Note: the PDK is modified. The flow below ran on ASAP7 with modified .lib files, in which the cells' delays, pin capacitances and power were randomly rescaled. The results are therefore not those of the original ASAP7. The other PDK files (.lef, .gds, wire RC) are unchanged.

File: config.mk
export PLATFORM = asap7
export DESIGN_NAME = mstreset_seq
export DESIGN_NICKNAME = d
export VERILOG_FILES = /design/src/rtl/mstreset_seq.sv
export SDC_FILE = /design/constraint.sdc
export NUM_CORES = 1
export LEC_CHECK = 0
export BUFFER_PORTS_ARGS = -buffer_cell BUFx3_ASAP7_75t_R
export CORE_ASPECT_RATIO = 0.6
export CORE_MARGIN = 1
export CORE_UTILIZATION = 58
export CORNER = TC
export CTS_CLUSTER_SIZE = 40
export DETAILED_ROUTE_END_ITERATION = 10
export HOLD_SLACK_MARGIN = 2.0
export PLACE_DENSITY_LB_ADDON = 0.2
export SKIP_CTS_REPAIR_TIMING = 1
export SLEW_MARGIN = 15
export SYNTH_ARGS = -nofsm -noshare
export SYNTH_HDL_FRONTEND = slang
export SYNTH_SLANG_ARGS = --single-unit
export TC_NLDM_LIB_FILES = /design/modified/asap7sc7p5t_AO_RVT_TT_nldm_211120.lib /design/modified/asap7sc7p5t_INVBUF_RVT_TT_nldm_220122.lib /design/modified/asap7sc7p5t_OA_RVT_TT_nldm_211120.lib /design/modified/asap7sc7p5t_SIMPLE_RVT_TT_nldm_211120.lib /design/modified/asap7sc7p5t_SEQ_RVT_TT_nldm_220123.lib
File: constraint.sdc
# times in ps, capacitances in fF
create_clock -name clk -period 330 [get_ports clk]
set_input_delay 49.5 -clock clk [delete_from_list [all_inputs] [get_ports clk]]
set_output_delay 49.5 -clock clk [all_outputs]
set_load 1 [all_outputs]
File: src/rtl/mstreset_seq.sv
`default_nettype none
// ============================================================================
//  Module      : mstreset_seq
//  Description : Master reset sequencer. Synchronises the pin-level nreset,
//                holds every domain in reset for HOLD_CYCLES, then releases
//                NUM_CHAN domains in index order, STAGGER_CYCLES apart. A
//                software request re-runs the hold/release sequence.
//  Revision    : 1.0  initial release
// ============================================================================
module mstreset_seq #(
    parameter int NUM_CHAN       = 4,
    parameter int HOLD_CYCLES    = 16,
    parameter int STAGGER_CYCLES = 4,
    parameter int SYNC_STAGES    = 2
) (
    input  logic                clk,
    input  logic                nreset,
    input  logic                sw_rst_req,
    output logic [NUM_CHAN-1:0] chan_nreset,
    output logic                rst_done,
    output logic [7:0]          sw_rst_cnt
);

    typedef enum logic [1:0] {
        ST_SYNC    = 2'd0,
        ST_HOLD    = 2'd1,
        ST_RELEASE = 2'd2,
        ST_RUN     = 2'd3
    } state_t;

    localparam logic [7:0]          C_HOLD_LAST = 8'(HOLD_CYCLES - 1);
    localparam logic [7:0]          C_STAG_LAST = 8'(STAGGER_CYCLES - 1);
    localparam logic [NUM_CHAN-1:0] C_ALL       = '1;
    localparam logic [NUM_CHAN-1:0] C_FIRST     = C_ALL >> (NUM_CHAN - 1);

    logic [SYNC_STAGES-1:0] r_sync;
    state_t                 r_state;
    state_t                 w_state_d;
    logic [7:0]             r_cnt;
    logic [7:0]             w_cnt_d;
    logic [NUM_CHAN-1:0]    r_chan;
    logic [NUM_CHAN-1:0]    w_chan_d;
    logic                   r_done;
    logic                   w_done_d;
    logic [7:0]             r_swcnt;
    logic [7:0]             w_swcnt_d;

    logic                   w_sync_ok;
    logic                   w_sync_lead;
    logic                   w_sw_acc;
    logic [NUM_CHAN-1:0]    w_chan_step;
    logic [NUM_CHAN-1:0]    w_hold_rel;

    // The stage feeding sync_ok leads it by one edge; leaving SYNC on that
    // value makes the FSM enter HOLD on the very edge sync_ok rises.
    assign w_sync_ok   = r_sync[SYNC_STAGES-1];
    assign w_sync_lead = r_sync[SYNC_STAGES-2];

    // A request counts only once the reset is synchronised and the FSM is live.
    assign w_sw_acc    = sw_rst_req && w_sync_ok && (r_state != ST_SYNC);

    // Released bits are always a contiguous low-order run, so the next
    // release is a shift-in of one more 1.
    assign w_chan_step = (r_chan << 1) | C_FIRST;
    assign w_hold_rel  = (STAGGER_CYCLES == 0) ? C_ALL : C_FIRST;

    // Deassertion synchroniser: shifts in 1, cleared immediately by nreset.
    always_ff @(posedge clk or negedge nreset) begin
        if (!nreset) begin
            r_sync <= '0;
        end else begin
            r_sync <= {r_sync[SYNC_STAGES-2:0], 1'b1};
        end
    end

    // State, counters and registered outputs, all cleared by nreset.
    always_ff @(posedge clk or negedge nreset) begin
        if (!nreset) begin
            r_state <= ST_SYNC;
            r_cnt   <= 8'd0;
            r_chan  <= '0;
            r_done  <= 1'b0;
            r_swcnt <= 8'd0;
        end else begin
            r_state <= w_state_d;
            r_cnt   <= w_cnt_d;
            r_chan  <= w_chan_d;
            r_done  <= w_done_d;
            r_swcnt <= w_swcnt_d;
        end
    end

    // Next-state logic: hold count, staggered release, software restart.
    always_comb begin
        w_state_d = r_state;
        w_cnt_d   = r_cnt;
        w_chan_d  = r_chan;
        w_done_d  = r_done;
        w_swcnt_d = r_swcnt;

        case (r_state)
            ST_SYNC: begin
                if (w_sync_lead) begin
                    w_state_d = ST_HOLD;
                    w_cnt_d   = 8'd0;
                end
            end
            ST_HOLD: begin
                if (r_cnt == C_HOLD_LAST) begin
                    w_chan_d = w_hold_rel;
                    w_cnt_d  = 8'd0;
                    if (&w_hold_rel) begin
                        w_done_d  = 1'b1;
                        w_state_d = ST_RUN;
                    end else begin
                        w_state_d = ST_RELEASE;
                    end
                end else begin
                    w_cnt_d = r_cnt + 8'd1;
                end
            end
            ST_RELEASE: begin
                if (r_cnt == C_STAG_LAST) begin
                    w_chan_d = w_chan_step;
                    w_cnt_d  = 8'd0;
                    if (&w_chan_step) begin
                        w_done_d  = 1'b1;
                        w_state_d = ST_RUN;
                    end
                end else begin
                    w_cnt_d = r_cnt + 8'd1;
                end
            end
            ST_RUN: begin
                w_state_d = ST_RUN;
            end
            default: begin
                w_state_d = ST_SYNC;
            end
        endcase

        // A software request overrides any progress and restarts the hold.
        if (w_sw_acc) begin
            w_state_d = ST_HOLD;
            w_cnt_d   = 8'd0;
            w_chan_d  = '0;
            w_done_d  = 1'b0;
            w_swcnt_d = (r_swcnt != 8'hFF) ? (r_swcnt + 8'd1) : r_swcnt;
        end
    end

    assign chan_nreset = r_chan;
    assign rst_done    = r_done;
    assign sw_rst_cnt  = r_swcnt;

endmodule
`default_nettype wire

File: asap7_excerpts/config.mk
# From asap7/config.mk (excerpt)
# The design's config.mk overrides what is set with ?=.
export DONT_USE_CELLS          = *x1p*_ASAP7* *xp*_ASAP7*
export DONT_USE_CELLS          += SDF* ICG*
export PLACE_DENSITY ?= 0.60
export MIN_ROUTING_LAYER       ?= M2
export MIN_CLK_ROUTING_LAYER   ?= M4
export MAX_ROUTING_LAYER       ?= M7
File: asap7_excerpts/tech.lef
# From asap7/lef/asap7_tech_1x_201209.lef (excerpt)
LAYER M1
  TYPE ROUTING ;
  DIRECTION VERTICAL ;
  PITCH 0.036 ;
  WIDTH 0.018 ;
END M1
LAYER M2
  TYPE ROUTING ;
  DIRECTION HORIZONTAL ;
  WIDTH 0.018 ;
  PITCH 0.045 0.036 ;
END M2
LAYER M3
  TYPE ROUTING ;
  DIRECTION VERTICAL ;
  PITCH 0.036 ;
  WIDTH 0.018 ;
END M3
LAYER M4
  TYPE ROUTING ;
  DIRECTION HORIZONTAL ;
  PITCH 0.048 ;
  WIDTH 0.024 ;
END M4
LAYER M5
  TYPE ROUTING ;
  DIRECTION VERTICAL ;
  PITCH 0.048 ;
  WIDTH 0.024 ;
END M5
LAYER M6
  TYPE ROUTING ;
  DIRECTION HORIZONTAL ;
  PITCH 0.064 ;
  WIDTH 0.032 ;
END M6
LAYER M7
  TYPE ROUTING ;
  DIRECTION VERTICAL ;
  PITCH 0.064 ;
  WIDTH 0.032 ;
  TYPE ROUTING ;
  DIRECTION VERTICAL ;
END M7
# From asap7/lef/asap7sc7p5t_28_R_1x_220121a.lef (excerpt)
SITE asap7sc7p5t
  CLASS CORE ;
  SIZE 0.054 BY 0.270 ;
END asap7sc7p5t
File: asap7_excerpts/setRC.tcl
# From asap7/setRC.tcl (excerpt)
# Resistance in kohm and capacitance in fF, per um of wire. Final timing uses extracted values instead.
set_layer_rc -layer M2 -resistance 4.62311E-02 -capacitance 1.84542E-01
set_layer_rc -layer M3 -resistance 3.63251E-02 -capacitance 1.53955E-01
set_layer_rc -layer M4 -resistance 2.03083E-02 -capacitance 1.89434E-01
set_layer_rc -layer M5 -resistance 1.93005E-02 -capacitance 1.71593E-01
set_layer_rc -layer M6 -resistance 1.18619E-02 -capacitance 1.76146E-01
set_layer_rc -layer M7 -resistance 1.25311E-02 -capacitance 1.47030E-01
set_wire_rc -signal -resistance 3.23151E-02 -capacitance 1.73323E-01
set_wire_rc -clock -resistance 5.13971E-02 -capacitance 1.44549E-01
File: asap7_excerpts/modified/cells.lib
/* modified .lib (not the original values) */
/* An excerpt, not the whole library; the values are the modified ones that the flow read. Cells:
   for some kinds of gate, the type with the most instances after synthesis (run 1). Some cells of
   the worst setup path after layout (run 1) are included. Some of that path's arcs have their delay
   table, with only the index points near the path's slews and loads. Where several tables fit an
   arc's edges, the slowest sets its delay; tables that set no delay on this path are left out.
   Further tables are examples, with their first few index points only. All files have the units and
   conditions of the first. Everything else is left out. */
/* /design/modified/asap7sc7p5t_AO_RVT_TT_nldm_211120.lib (modified) */
library (asap7sc7p5t_AO_RVT_TT_nldm_211120) {
  delay_model : table_lookup;
  capacitive_load_unit (1,ff);
  leakage_power_unit : "1pW";
  time_unit : "1ps";
  voltage_unit : "1V";
  nom_voltage : 0.7;
  lu_table_template (delay_template_7x7_x1) {
    variable_1 : input_net_transition;
    variable_2 : total_output_net_capacitance;
  }
  power_lut_template (power_template_7x7_x1) {
    variable_1 : input_transition_time;
    variable_2 : total_output_net_capacitance;
  }
  cell (AO21x1_ASAP7_75t_R) {
    area : 0.08748;
    leakage_power () {
      value : 89.7864;
    }
    pin (Y) {
      direction : output;
      function : "(A1 * A2) + (B)";
      internal_power () {
        related_pin : "B";
        when : "(!A1 * !A2)";
        rise_power (power_template_7x7_x1) {
          index_1 ("5, 10, 20");
          index_2 ("0.72, 1.44, 2.88");
          values ( \
            "0.068729, 0.0714857, 0.0737426", \
            "0.0659002, 0.0685012, 0.070841", \
            "0.0631285, 0.0653206, 0.0682734" \
          );
        }
      }
    }
    pin (A1) {
      direction : input;
      capacitance : 0.517103;
    }
    pin (A2) {
      direction : input;
      capacitance : 0.530119;
    }
    pin (B) {
      direction : input;
      capacitance : 0.530785;
    }
  }
  cell (AO221x1_ASAP7_75t_R) {
    area : 0.1458;
    pin (Y) {
      direction : output;
      function : "(A1 * A2) + (B1 * B2) + (C)";
      timing () {
        related_pin : "C";
        timing_sense : positive_unate;
        timing_type : combinational;
        when : "(A1 * !A2 * B1 * !B2)";
        cell_fall (delay_template_7x7_x1) {
          index_1 ("5, 10");
          index_2 ("0.72, 1.44, 2.88");
          values ( \
            "18.7748, 21.068, 24.8685", \
            "19.5676, 21.8708, 25.6815" \
          );
        }
      }
    }
    pin (A1) {
      direction : input;
      capacitance : 0.438876;
    }
    pin (A2) {
      direction : input;
      capacitance : 0.406974;
    }
    pin (B1) {
      direction : input;
      capacitance : 0.481587;
    }
    pin (B2) {
      direction : input;
      capacitance : 0.451007;
    }
    pin (C) {
      direction : input;
      capacitance : 0.447942;
    }
  }
}
/* /design/modified/asap7sc7p5t_INVBUF_RVT_TT_nldm_220122.lib (modified) */
library (asap7sc7p5t_INVBUF_RVT_TT_nldm_211120) {
  lu_table_template (delay_template_7x7_x1) {
    variable_1 : input_net_transition;
    variable_2 : total_output_net_capacitance;
  }
  power_lut_template (power_template_7x7_x1) {
    variable_1 : input_transition_time;
    variable_2 : total_output_net_capacitance;
  }
  cell (BUFx2_ASAP7_75t_R) {
    area : 0.0729;
    leakage_power () {
      value : 158.254;
    }
    pin (Y) {
      direction : output;
      function : "A";
      timing () {
        related_pin : "A";
        timing_sense : positive_unate;
        timing_type : combinational;
        cell_rise (delay_template_7x7_x1) {
          index_1 ("5, 10");
          index_2 ("1.44, 2.88");
          values ( \
            "15.9394, 19.0601", \
            "17.6125, 20.6677" \
          );
        }
      }
    }
    pin (A) {
      direction : input;
      capacitance : 0.507565;
    }
  }
  cell (INVx1_ASAP7_75t_R) {
    area : 0.04374;
    leakage_power () {
      value : 63.4369;
    }
    pin (Y) {
      direction : output;
      function : "!A";
      timing () {
        related_pin : "A";
        timing_sense : negative_unate;
        timing_type : combinational;
        cell_rise (delay_template_7x7_x1) {
          index_1 ("5, 10");
          index_2 ("0.72, 1.44, 2.88");
          values ( \
            "3.93708, 5.60951, 8.87803", \
            "4.95864, 6.62106, 9.86835" \
          );
        }
      }
      internal_power () {
        related_pin : "A";
        rise_power (power_template_7x7_x1) {
          index_1 ("5, 10");
          index_2 ("0.72, 1.44");
          values ( \
            "0.0814559, 0.0835872", \
            "0.0778788, 0.0798895" \
          );
        }
      }
    }
    pin (A) {
      direction : input;
      capacitance : 0.557935;
    }
  }
}
/* /design/modified/asap7sc7p5t_OA_RVT_TT_nldm_211120.lib (modified) */
library (asap7sc7p5t_OA_RVT_TT_nldm_211120) {
  lu_table_template (delay_template_7x7_x1) {
    variable_1 : input_net_transition;
    variable_2 : total_output_net_capacitance;
  }
  cell (OAI21x1_ASAP7_75t_R) {
    area : 0.11664;
    leakage_power () {
      value : 197.52;
    }
    pin (Y) {
      direction : output;
      function : "(!A1 * !A2) + (!B)";
      timing () {
        related_pin : "A1";
        timing_sense : negative_unate;
        timing_type : combinational;
        cell_rise (delay_template_7x7_x1) {
          index_1 ("5, 10, 20");
          index_2 ("0.72, 1.44");
          values ( \
            "7.02549, 8.96335", \
            "8.05705, 10.0144", \
            "10.1967, 12.2556" \
          );
        }
      }
    }
    pin (A1) {
      direction : input;
      capacitance : 1.26814;
    }
    pin (A2) {
      direction : input;
      capacitance : 1.08585;
    }
    pin (B) {
      direction : input;
      capacitance : 1.42579;
    }
  }
}
/* /design/modified/asap7sc7p5t_SIMPLE_RVT_TT_nldm_211120.lib (modified) */
library (asap7sc7p5t_SIMPLE_RVT_TT_nldm_211120) {
  lu_table_template (delay_template_7x7_x1) {
    variable_1 : input_net_transition;
    variable_2 : total_output_net_capacitance;
  }
  cell (AND2x2_ASAP7_75t_R) {
    area : 0.08748;
    leakage_power () {
      value : 140.799;
    }
    pin (Y) {
      direction : output;
      function : "(A * B)";
    }
    pin (A) {
      direction : input;
      capacitance : 0.468826;
    }
    pin (B) {
      direction : input;
      capacitance : 0.510532;
    }
  }
  cell (AND5x1_ASAP7_75t_R) {
    area : 0.11664;
    pin (Y) {
      direction : output;
      function : "(A * B * C * D * E)";
      timing () {
        related_pin : "D";
        timing_sense : positive_unate;
        timing_type : combinational;
        cell_fall (delay_template_7x7_x1) {
          index_1 ("40, 80");
          index_2 ("5.76, 11.52");
          values ( \
            "46.8621, 64.211", \
            "56.8173, 74.1365" \
          );
        }
      }
    }
    pin (A) {
      direction : input;
      capacitance : 0.49999;
    }
    pin (B) {
      direction : input;
      capacitance : 0.453632;
    }
    pin (C) {
      direction : input;
      capacitance : 0.452732;
    }
    pin (D) {
      direction : input;
      capacitance : 0.454128;
    }
    pin (E) {
      direction : input;
      capacitance : 0.489873;
    }
  }
  cell (NAND2x1_ASAP7_75t_R) {
    area : 0.08748;
    leakage_power () {
      value : 83.0243;
    }
    pin (Y) {
      direction : output;
      function : "(!A) + (!B)";
      timing () {
        related_pin : "A";
        timing_sense : negative_unate;
        timing_type : combinational;
        cell_rise (delay_template_7x7_x1) {
          index_1 ("5, 10");
          index_2 ("0.72, 1.44");
          values ( \
            "6.64134, 8.53843", \
            "7.7392, 9.69856" \
          );
        }
      }
    }
    pin (A) {
      direction : input;
      capacitance : 1.21793;
    }
    pin (B) {
      direction : input;
      capacitance : 1.21811;
    }
  }
  cell (NOR2x1_ASAP7_75t_R) {
    area : 0.08748;
    leakage_power () {
      value : 96.8341;
    }
    pin (Y) {
      direction : output;
      function : "(!A * !B)";
      timing () {
        related_pin : "A";
        timing_sense : negative_unate;
        timing_type : combinational;
        cell_rise (delay_template_7x7_x1) {
          index_1 ("5, 10, 20");
          index_2 ("0.72, 1.44, 2.88");
          values ( \
            "6.93212, 9.02769, 13.156", \
            "8.05518, 10.1673, 14.3171", \
            "9.83828, 12.1885, 16.3605" \
          );
        }
      }
    }
    pin (A) {
      direction : input;
      capacitance : 1.1015;
    }
    pin (B) {
      direction : input;
      capacitance : 1.1189;
    }
  }
  cell (OR3x1_ASAP7_75t_R) {
    area : 0.08748;
    leakage_power () {
      value : 92.8593;
    }
    pin (Y) {
      direction : output;
      function : "(A) + (B) + (C)";
    }
    pin (A) {
      direction : input;
      capacitance : 0.792622;
    }
    pin (B) {
      direction : input;
      capacitance : 0.741103;
    }
    pin (C) {
      direction : input;
      capacitance : 0.741486;
    }
  }
  cell (OR4x2_ASAP7_75t_R) {
    area : 0.11664;
    pin (Y) {
      direction : output;
      function : "(A) + (B) + (C) + (D)";
      timing () {
        related_pin : "D";
        timing_sense : positive_unate;
        timing_type : combinational;
        cell_fall (delay_template_7x7_x1) {
          index_1 ("20, 40");
          index_2 ("1.44, 2.88, 5.76, 11.52");
          values ( \
            "46.8958, 51.4569, 58.6579, 70.2839", \
            "50.1574, 54.7303, 61.9074, 73.5681" \
          );
        }
      }
    }
    pin (A) {
      direction : input;
      capacitance : 0.796298;
    }
    pin (B) {
      direction : input;
      capacitance : 0.739113;
    }
    pin (C) {
      direction : input;
      capacitance : 0.734754;
    }
    pin (D) {
      direction : input;
      capacitance : 0.758089;
    }
  }
  cell (TIEHIx1_ASAP7_75t_R) {
    area : 0.04374;
    leakage_power () {
      value : 0.605015;
    }
    pin (H) {
      direction : output;
      function : "1";
    }
  }
  cell (XNOR2x2_ASAP7_75t_R) {
    area : 0.16038;
    leakage_power () {
      value : 160.845;
    }
    pin (Y) {
      direction : output;
      function : "(A * B) + (!A * !B)";
      timing () {
        related_pin : "A";
        timing_sense : positive_unate;
        timing_type : combinational;
        when : "B";
        cell_rise (delay_template_7x7_x1) {
          index_1 ("5, 10");
          index_2 ("1.44, 2.88, 5.76");
          values ( \
            "14.7471, 17.2359, 21.5099", \
            "15.5247, 18.0131, 22.288" \
          );
        }
      }
    }
    pin (A) {
      direction : input;
      capacitance : 1.06019;
    }
    pin (B) {
      direction : input;
      capacitance : 1.02498;
    }
  }
}
/* /design/modified/asap7sc7p5t_SEQ_RVT_TT_nldm_220123.lib (modified) */
library (asap7sc7p5t_SEQ_RVT_TT_nldm_220123) {
  lu_table_template (delay_template_7x7) {
    variable_1 : input_net_transition;
    variable_2 : total_output_net_capacitance;
  }
  power_lut_template (passive_power_template_7x1) {
    variable_1 : input_transition_time;
  }
  cell (DFFASRHQNx1_ASAP7_75t_R) {
    area : 0.37908;
    leakage_power () {
      value : 230.844;
    }
    pin (QN) {
      direction : output;
      function : "IQN";
      timing () {
        related_pin : "CLK";
        timing_sense : non_unate;
        timing_type : rising_edge;
        cell_fall (delay_template_7x7) {
          index_1 ("40, 80");
          index_2 ("1.44, 2.88, 5.76, 11.52");
          values ( \
            "48.2173, 54.5817, 63.9866, 79.1322", \
            "53.9701, 60.3363, 69.7437, 84.8918" \
          );
        }
      }
    }
    pin (CLK) {
      direction : input;
      capacitance : 0.59714;
      internal_power () {
        when : "(!D * !RESETN * !SETN * !QN)";
        rise_power (passive_power_template_7x1) {
          index_1 ("5, 10, 20");
          values ( \
            "0.160208, 0.158465, 0.155537" \
          );
        }
      }
    }
    pin (D) {
      direction : input;
      capacitance : 0.724566;
    }
    pin (RESETN) {
      direction : input;
      capacitance : 0.954329;
    }
    pin (SETN) {
      direction : input;
      capacitance : 1.39249;
    }
    ff (IQN,IQNN) {
      clear : "!SETN";
      clocked_on : "CLK";
      next_state : "!D";
      preset : "!RESETN";
    }
  }
}
Results with the modified .lib:
# --- Use of the excerpt's cells after synthesis (run 1) ---
synth_cells_by_type:
  columns: ["cell_type", "count", "area_um2"]
  rows:
  - ["DFFASRHQNx1", 25, 9.477]
  - ["INVx1", 25, 1.094]
  - ["AO21x1", 9, 0.787]
  - ["OR3x1", 9, 0.787]
  - ["NAND2x1", 8, 0.700]
  - ["AND2x2", 7, 0.612]
  - ["NOR2x1", 6, 0.525]
  - ["OAI21x1", 5, 0.583]
  - ["BUFx2", 4, 0.292]
  - ["XNOR2x2", 3, 0.481]
  - ["AO221x1", 2, 0.292]
  - ["AND5x1", 1, 0.117]
  - ["OR4x2", 1, 0.117]
  - ["TIEHIx1", 1, 0.044]
  - ["other types (16)", 36, 4.228]
  - ["all cells", 142, 20.135]

# --- Slew, load and delay along the final worst setup path (run 1) ---
# With extracted wires. A load is pins plus wire; the timer also models wire resistance, so a delay can differ from the table's value at that load.
layout_path_start:
  kind: "flip-flop to flip-flop"
  launch_clock_arrival_ps: 49.7
layout_arcs:
  columns: ["cell_type", "arc", "edge_in_out", "input_wire_delay_ps", "input_transition_ps", "fanout", "load_fF", "arc_delay_ps", "t_out_ps"]
  rows:
  - ["DFFASRHQNx1", "CLK to QN", "rise to fall", 0.0, 45.6, 5, 5.44, 63.5, 113.2]
  - ["OR4x2", "D to Y", "fall to fall", 0.3, 39.5, 5, 4.21, 57.6, 171.1]
  - ["OR5x1", "E to Y", "fall to fall", 0.8, 27.9, 2, 2.04, 55.4, 227.3]
  - ["AO32x1", "A2 to Y", "fall to fall", 0.1, 25.6, 12, 8.82, 39.8, 267.2]
  - ["AND5x1", "D to Y", "fall to fall", 0.4, 43.7, 1, 0.52, 32.0, 299.6]
  - ["AO221x1", "C to Y", "fall to fall", 0.0, 7.2, 1, 0.86, 19.6, 319.2]
layout_path_end:
  arrival_ps: 319.2
  required_ps: 376.0
  setup_slack_ps: 56.8

Results with the modified .lib:
==> out/metrics.yaml, run 1 <==
global_routing:
  gr-total-overflow: 0
  grt_use_m2_pct: 17.81
  grtUsagem4_pct: 2.994
  grt_pass1_vias: 1232
  grt_use_total_pct: 7.091
  gr-usage-m3_pct: 12.74
  grt_pass1_wl_um: 572
  grt_max_degree: 26
  grt-busiest-layer: "M2"
place:
  hpwl_um: 257.1
  io_buffers: 15
  place_congestion: 0.5134
  dp_slack_ps: 67.63
die:
  ios: 16
  rows: 16
  coreArea_um2: 32.66
  initial_core_util_pct: 61.65
  dieArea_um2: 63.05
  dieHeight_um: 6.564
  die_w_um: 9.606
outcome:
  status: "finished, final reports clean"
routing:
  num_vias: 1445
  dr.pass1.iters: 4
  drt-initial-drc-count: 73
  wl_per_cell_um: 1.585
  vias_per_cell: 6.816
  ant_nets: 0
  route.detailed.drc: 0
  wirelength_um: 336
setup_path:
  critical_path.max_fanout: 12
  worstPathCellList: "OR4x2 > OR5x1 > AO32x1 > AND5x1 > AO221x1"
  critPathMaxStageDelay_ps: 64
  cp-end-kind: "register"
  crit_buf_inv: 0
  worstSetupPathType: "register to register"
  slowest_stage: "DFFASRHQNx1"
  rrSetupSlack_ps: 57
  required_ps: 376
  cp-start-kind: "register"
  arrival_ps: 319
  crit_family: "simple AND/OR/NAND/NOR gates"
clocking:
  clock_path_buffers: 2
  htreeDepth: 1
  path_clk_slew_ps: 46
  cts_root_buffer: "BUFx2"
  cts_tree: "built"
  clk_latency_ps: 50
  cts_buffers: 3
  cts_sinks: 25
power_and_ir_drop:
  p_int_w: 0.0001333
  power_frac_seq_pct: 35.7
  swShare_pct: 55.10
  power.density_nw_per_um2: 12800
  clkPwrFrac_pct: 13.5
  power.leakage_nw: 15.00
  comb_power_share_pct: 50.8
  power_switching_w: 0.0001635
  irDropWorstVdd_v: 0.003304
finish:
  multi_input_area_um2: 8.938
  final_common_cell: "TIEHIx1"
  finalNetCount: 184
  num-fill-cells: 182
  final_cell_mix: "TIEHIx1, INVx1, DFFASRHQNx1"
  drive_above_1_share_pct: 23.33
  area_growth_pct: 15.21
  ff_latch_area_um2: 9.477
  n_antenna_cell: 0
timing:
  drv_slew: 0
  fmax_ghz: 3.661
  finalCriticalPeriod_ps: 273.2
  min_period_over_period_pct: 82.78
  layout_setup_ws_ps: 56.82
  fin_skew_ps: 6.624
  hold_viol_final: 0
  relSlewSlack_pct: 72.93
  setup_viol: 0
  tightest_slew_ps: 86.64
  finalSetupTns_ps: 0
  fin_hold_ws_ps: 10.99
  rsz0062_at_grt: "no"
flow_run:
  drv_cap: 0
yosys:
  yosys_register_bits: 25
  yosys_warnings: 1
  synthTopCellsByArea: "DFFASRHQNx1, INVx1, AO21x1"
  synth.top_cell.area_share_pct: 47.07
  synth.avg_cell_area_um2: 0.1418
  syn_inst: 142
  synth_area_um2: 20.14
  yosysTopAreaCell: "DFFASRHQNx1"
  yosysUniqueCellTypes: 30
  synth-seq-area-share_pct: 47.07
hold_path:
  hp-class: "input port to async pin"
==> logic make-up (layout without fill, tap and decap cells) <==
kind of cell	count (synthesis)	count (layout)	share of synthesized area, %
AOI/OAI and AO/OA	34	34	18.90
xor gates and xnor gates	4	4	3.186
buffers and inverters	31	44	8.327
DFF	25	25	47.07
other	1	26	0.2172
and+or+nand+nor	47	47	22.30
==> stage by stage <==
stage	instances	instance area, um2	total power (W)	utilization, %
2_1_floorplan	167	21.23	0.0002347	-
3_3_place_gp	208	22.89	0.0002520	70.09
3_5_place_dp	208	22.89	0.0002566	70.09
4_1_cts	212	23.20	0.0002963	71.03
5_1_grt	212	23.20	0.0003099	71.03
6_report	212	23.20	0.0002968	71.03
==> per-layer routing <==
layer | wire (um) | share of wire (%)
M7 | 0 | 0
M6 | 0 | 0
M5 | 8 | 2.4
M4 | 47 | 14
M3 | 150 | 45
M2 | 130 | 39
==> synthesized netlist by cell type <==
cell	n
AND2x2	7
AND3x1	3
AND4x1	2
AND5x1	1
AO21x1	9
AO221x1	2
AO221x2	1
AO22x1	1
AO32x1	2
AOI21x1	3
BUFx2	4
BUFx6f	2
DFFASRHQNx1	25
INVx1	25
NAND2x1	8
NAND3x1	1
NOR2x1	6
NOR3x1	1
OA211x2	4
OA21x2	5
OAI21x1	5
OAI22x1	2
OR2x2	1
OR3x1	9
OR4x1	4
OR4x2	1
OR5x1	3
TIEHIx1	1
XNOR2x2	3
XOR2x2	1
==> final timing paths <==
check | from | end | depth (start not counted)
worst max-delay path | r_cnt[0] | r_cnt[7] | 5
worst min register to register | rst_done | rst_done | 1
worst min-delay path | nreset | r_cnt[6] | 1
min in group clk | sw_rst_req | rst_done | 3
worst max register to register | r_cnt[0] | r_cnt[7] | 5
max in group asynchronous | nreset | sw_rst_cnt[6] | 1
==> sequential cells by signal (all words and copies together), names as in the netlist <==
register	count
chan_nreset	4
r_cnt	8
r_state	2
r_sync	2
rst_done	1
sw_rst_cnt	8
==> power by group through the flow <==
| stage | clock (W) | sequential [W] | combinational [W] |
|---|---|---|---|
| 3_5_place_dp | 0 | 0.000107 | 0.000149 |
| 5_1_grt | 0.0000432 | 0.000108 | 0.000158 |
| 3_3_place_gp | 0 | 0.000105 | 0.000147 |
| 2_1_floorplan | 0 | 0.0000892 | 0.000146 |
| 4_1_cts | 0.0000410 | 0.000105 | 0.000150 |
| 6_report | 0.0000401 | 0.000106 | 0.000151 |
==> final cells by class <==
type | count | area share (%)
clock buffers | 4 | 1.320
inverters | 25 | 4.714
multi-input cells | 85 | 38.53
flip-flops and latches | 25 | 40.85
well taps | 32 | 4.023
tie cells | 26 | 4.903
repair buffers | 15 | 5.657
Note: power is estimated with default switching activity, not from simulation.
==> inputs of run 2 (changes only) <==
--- a/config.mk
+++ b/config.mk
@@ -5,10 +5,11 @@
 export SDC_FILE = /design/constraint.sdc
 export NUM_CORES = 1
 export LEC_CHECK = 0
+export ABC_AREA = 1
 export BUFFER_PORTS_ARGS = -buffer_cell BUFx3_ASAP7_75t_R
 export CORE_ASPECT_RATIO = 0.6
 export CORE_MARGIN = 1
-export CORE_UTILIZATION = 58
+export CORE_UTILIZATION = 59
 export CORNER = TC
 export CTS_CLUSTER_SIZE = 40
 export DETAILED_ROUTE_END_ITERATION = 10
==> constraint.sdc (replaced) <==
# times in ps, capacitances in fF
create_clock -name clk -period 280 [get_ports clk]
set_input_delay 42 -clock clk [delete_from_list [all_inputs] [get_ports clk]]
set_output_delay 42 -clock clk [all_outputs]
set_load 1 [all_outputs]
Results with the modified .lib:
==> run 2 against run 1 <==
Hold slack worse by 9.0 ps. Sequential share of layout area shrank 7.1 points. Non-clock buffer count is the same.
==> out/metrics.yaml, run 2 <==
timing:
  relSlewSlack_pct: 72.86
  layout_setup_ws_ps: 92.11
  tightest_slew_ps: 86.86
  fin_hold_ws_ps: 1.997
  setup_viol: 0
  drv_slew: 0
  rsz0062_at_grt: "no"
  fmax_ghz: 5.322
  finalCriticalPeriod_ps: 187.9
  min_period_over_period_pct: 67.10
  finalSetupTns_ps: 0
  fin_skew_ps: 6.617
  hold_viol_final: 0
die:
  dieHeight_um: 6.976
  die_w_um: 10.29
  coreArea_um2: 40.15
  dieArea_um2: 71.80
  ios: 16
  rows: 18
  initial_core_util_pct: 60.64
setup_path:
  r2r_start: "r_cnt[5]"
  worstPathCellList: "INVx1 > BUFx3"
  rrSetupSlack_ps: 95
  arrival_ps: 146
  rr_endpoint: "chan_nreset[1]"
  required_ps: 238
  reg2reg_depth: 7
  critical_path.max_fanout: 4
  worstSetupPathType: "register to output pin"
  cp-start-kind: "register"
  critPathMaxStageDelay_ps: 57
  crit_end: "sw_rst_cnt[2]"
  startpoint: "sw_rst_cnt[2]"
  slowest_stage: "DFFASRHQNx1"
  cp-end-kind: "output pin"
finish:
  stdcell_area_um2: 28.11
  area_growth_pct: 15.45
  num-fill-cells: 205
  n_antenna_cell: 0
  final_cell_mix: "INVx1, TIEHIx1, NAND2x1, DFFASRHQNx1, AOI21x1"
  multi_input_area_um2: 13.06
  drive_above_1_share_pct: 24.32
  final_common_cell: "INVx1"
  ff_latch_area_um2: 9.477
  finalNetCount: 226
  final_util_pct: 70.01
global_routing:
  grt_max_degree: 26
  grt-busiest-layer: "M2"
  grtUsagem4_pct: 2.492
  gr-total-overflow: 0
  grt_use_total_pct: 7.277
  gr-usage-m3_pct: 13.37
  grt_pass1_vias: 1487
  grt_use_m2_pct: 18.68
  grt_pass1_wl_um: 690
outcome:
  status: "finished, final reports clean"
yosys:
  synth-seq-area-share_pct: 38.92
  yosys_warnings: 1
  synth-async-reset-ratio_pct: 100.0
  syn_inst: 178
  post-synth-top-count-cell: "INVx1"
  synth_common_cells: "INVx1, DFFASRHQNx1, NAND2x1"
  ys.flop_type: "DFFASRHQNx1"
  yosysUniqueCellTypes: 19
  yosysTopAreaCell: "DFFASRHQNx1"
  synthTopCellsByArea: "DFFASRHQNx1, AOI21x1, NAND2x1"
  synth_area_um2: 24.35
  synth.top_cell.area_share_pct: 38.92
  synth.avg_cell_area_um2: 0.1368
  yosys_register_bits: 25
routing:
  dr.pass1.iters: 2
  wirelength_um: 398
  vias_per_cell: 5.984
  route.detailed.drc: 0
  ant_nets: 0
  wl_per_cell_um: 1.543
  drt-initial-drc-count: 36
  num_vias: 1544
place:
  place_congestion: 0.5485
  dp_slack_ps: 106.3
  dpl_cell_area_um2: 27.80
  hpwl_um: 326.8
  io_buffers: 15
power_and_ir_drop:
  power.leakage_nw: 18.49
  swShare_pct: 62.00
  power_switching_w: 0.0002965
  power_frac_seq_pct: 26.3
  power.density_nw_per_um2: 17010
  p_int_w: 0.0001817
  comb_power_share_pct: 63.1
  irDropWorstVdd_v: 0.005006
  clkPwrFrac_pct: 10.6
clocking:
  path_clk_slew_ps: 49
  cts_buffers: 3
  htreeDepth: 1
  cts_tree: "built"
  clk_latency_ps: 51
  cts_sinks: 25
  clock_path_buffers: 2
  cts_root_buffer: "BUFx2"
hold_path:
  hp-class: "input port to async pin"
flow_run:
  drv_cap: 0
==> run 2: cell count changes after synthesis, moves of 5 or more <==
cell and delta:
OR3x1 -9, AOI21x1 +18, NAND2x1 +17, NAND2x2 +8, NOR2x2 +5, NOR2x1 +11
AND2x2 -6, INVx2 +8, XOR2x2 +7
==> run 2: worst min path at each step <==
| stage | start | end | slack, ps | cells past startpoint |
|---|---|---|---|---|
| global route | nreset | sw_rst_cnt[5] | 2 | 1 |
| floorplan | nreset | chan_nreset[0] | 27 | 0 |
| CTS | nreset | sw_rst_cnt[3] | 4 | 1 |
| finish | nreset | sw_rst_cnt[3] | 2 | 1 |
| detailed placement | r_sync[0] | r_sync[1] | 38 | 1 |
| global placement | r_sync[0] | r_sync[1] | 38 | 1 |
==> run 2: kinds of logic after synthesis <==
kind of cell / share of synthesized area, %
and+or+nand+nor: 28.20
AOI/OAI and AO/OA: 20.18
buffers and inverters: 7.246
DFF: 38.92
xor gates and xnor gates: 5.269
other: 0.1796
==> run 2: routing by layer <==
layer | vias to the layer above | wire length, um | part of all wire [%]
M7 | - | 0 | 0
M6 | 0 | 0 | 0
M5 | 0 | 8 | 2.0
M4 | 13 | 41 | 10
M3 | 91 | 179 | 45
M2 | 829 | 169 | 42
M1 | 611 | - | -
==> run 2: cell type report <==
class / instances / share of cell area (%)
timing repair buffer: 15 / 4.668
sequential: 25 / 33.71
tap: 36 / 3.734
multi-input combinational: 115 / 46.47
tie: 26 / 4.046
inverter: 37 / 6.276
clock buffer: 4 / 1.089
==> run 2: worst max-delay path, delay by kind of cell (launching register included) <==
family,cells,cell delay [ps]
flip-flops,1,57
buffers and inverters,2,39
==> run 2: per-stage QoR <==
step,power [W],instances
after global routing,0.0004987,258
after global placement,0.0004240,254
final,0.0004782,258
after floorplan,0.0003745,203
after detailed placement,0.0004299,254
after CTS,0.0004794,258
==> run 2: power by group through the flow <==
stage	Sequential [W]	Clock, W	Combinational, W
floorplan	0.000124	0	0.000251
global placement	0.000127	0	0.000297
detailed placement	0.000128	0	0.000302
CTS	0.000126	0.0000506	0.000303
global route	0.000129	0.0000529	0.000317
finish	0.000126	0.0000505	0.000302
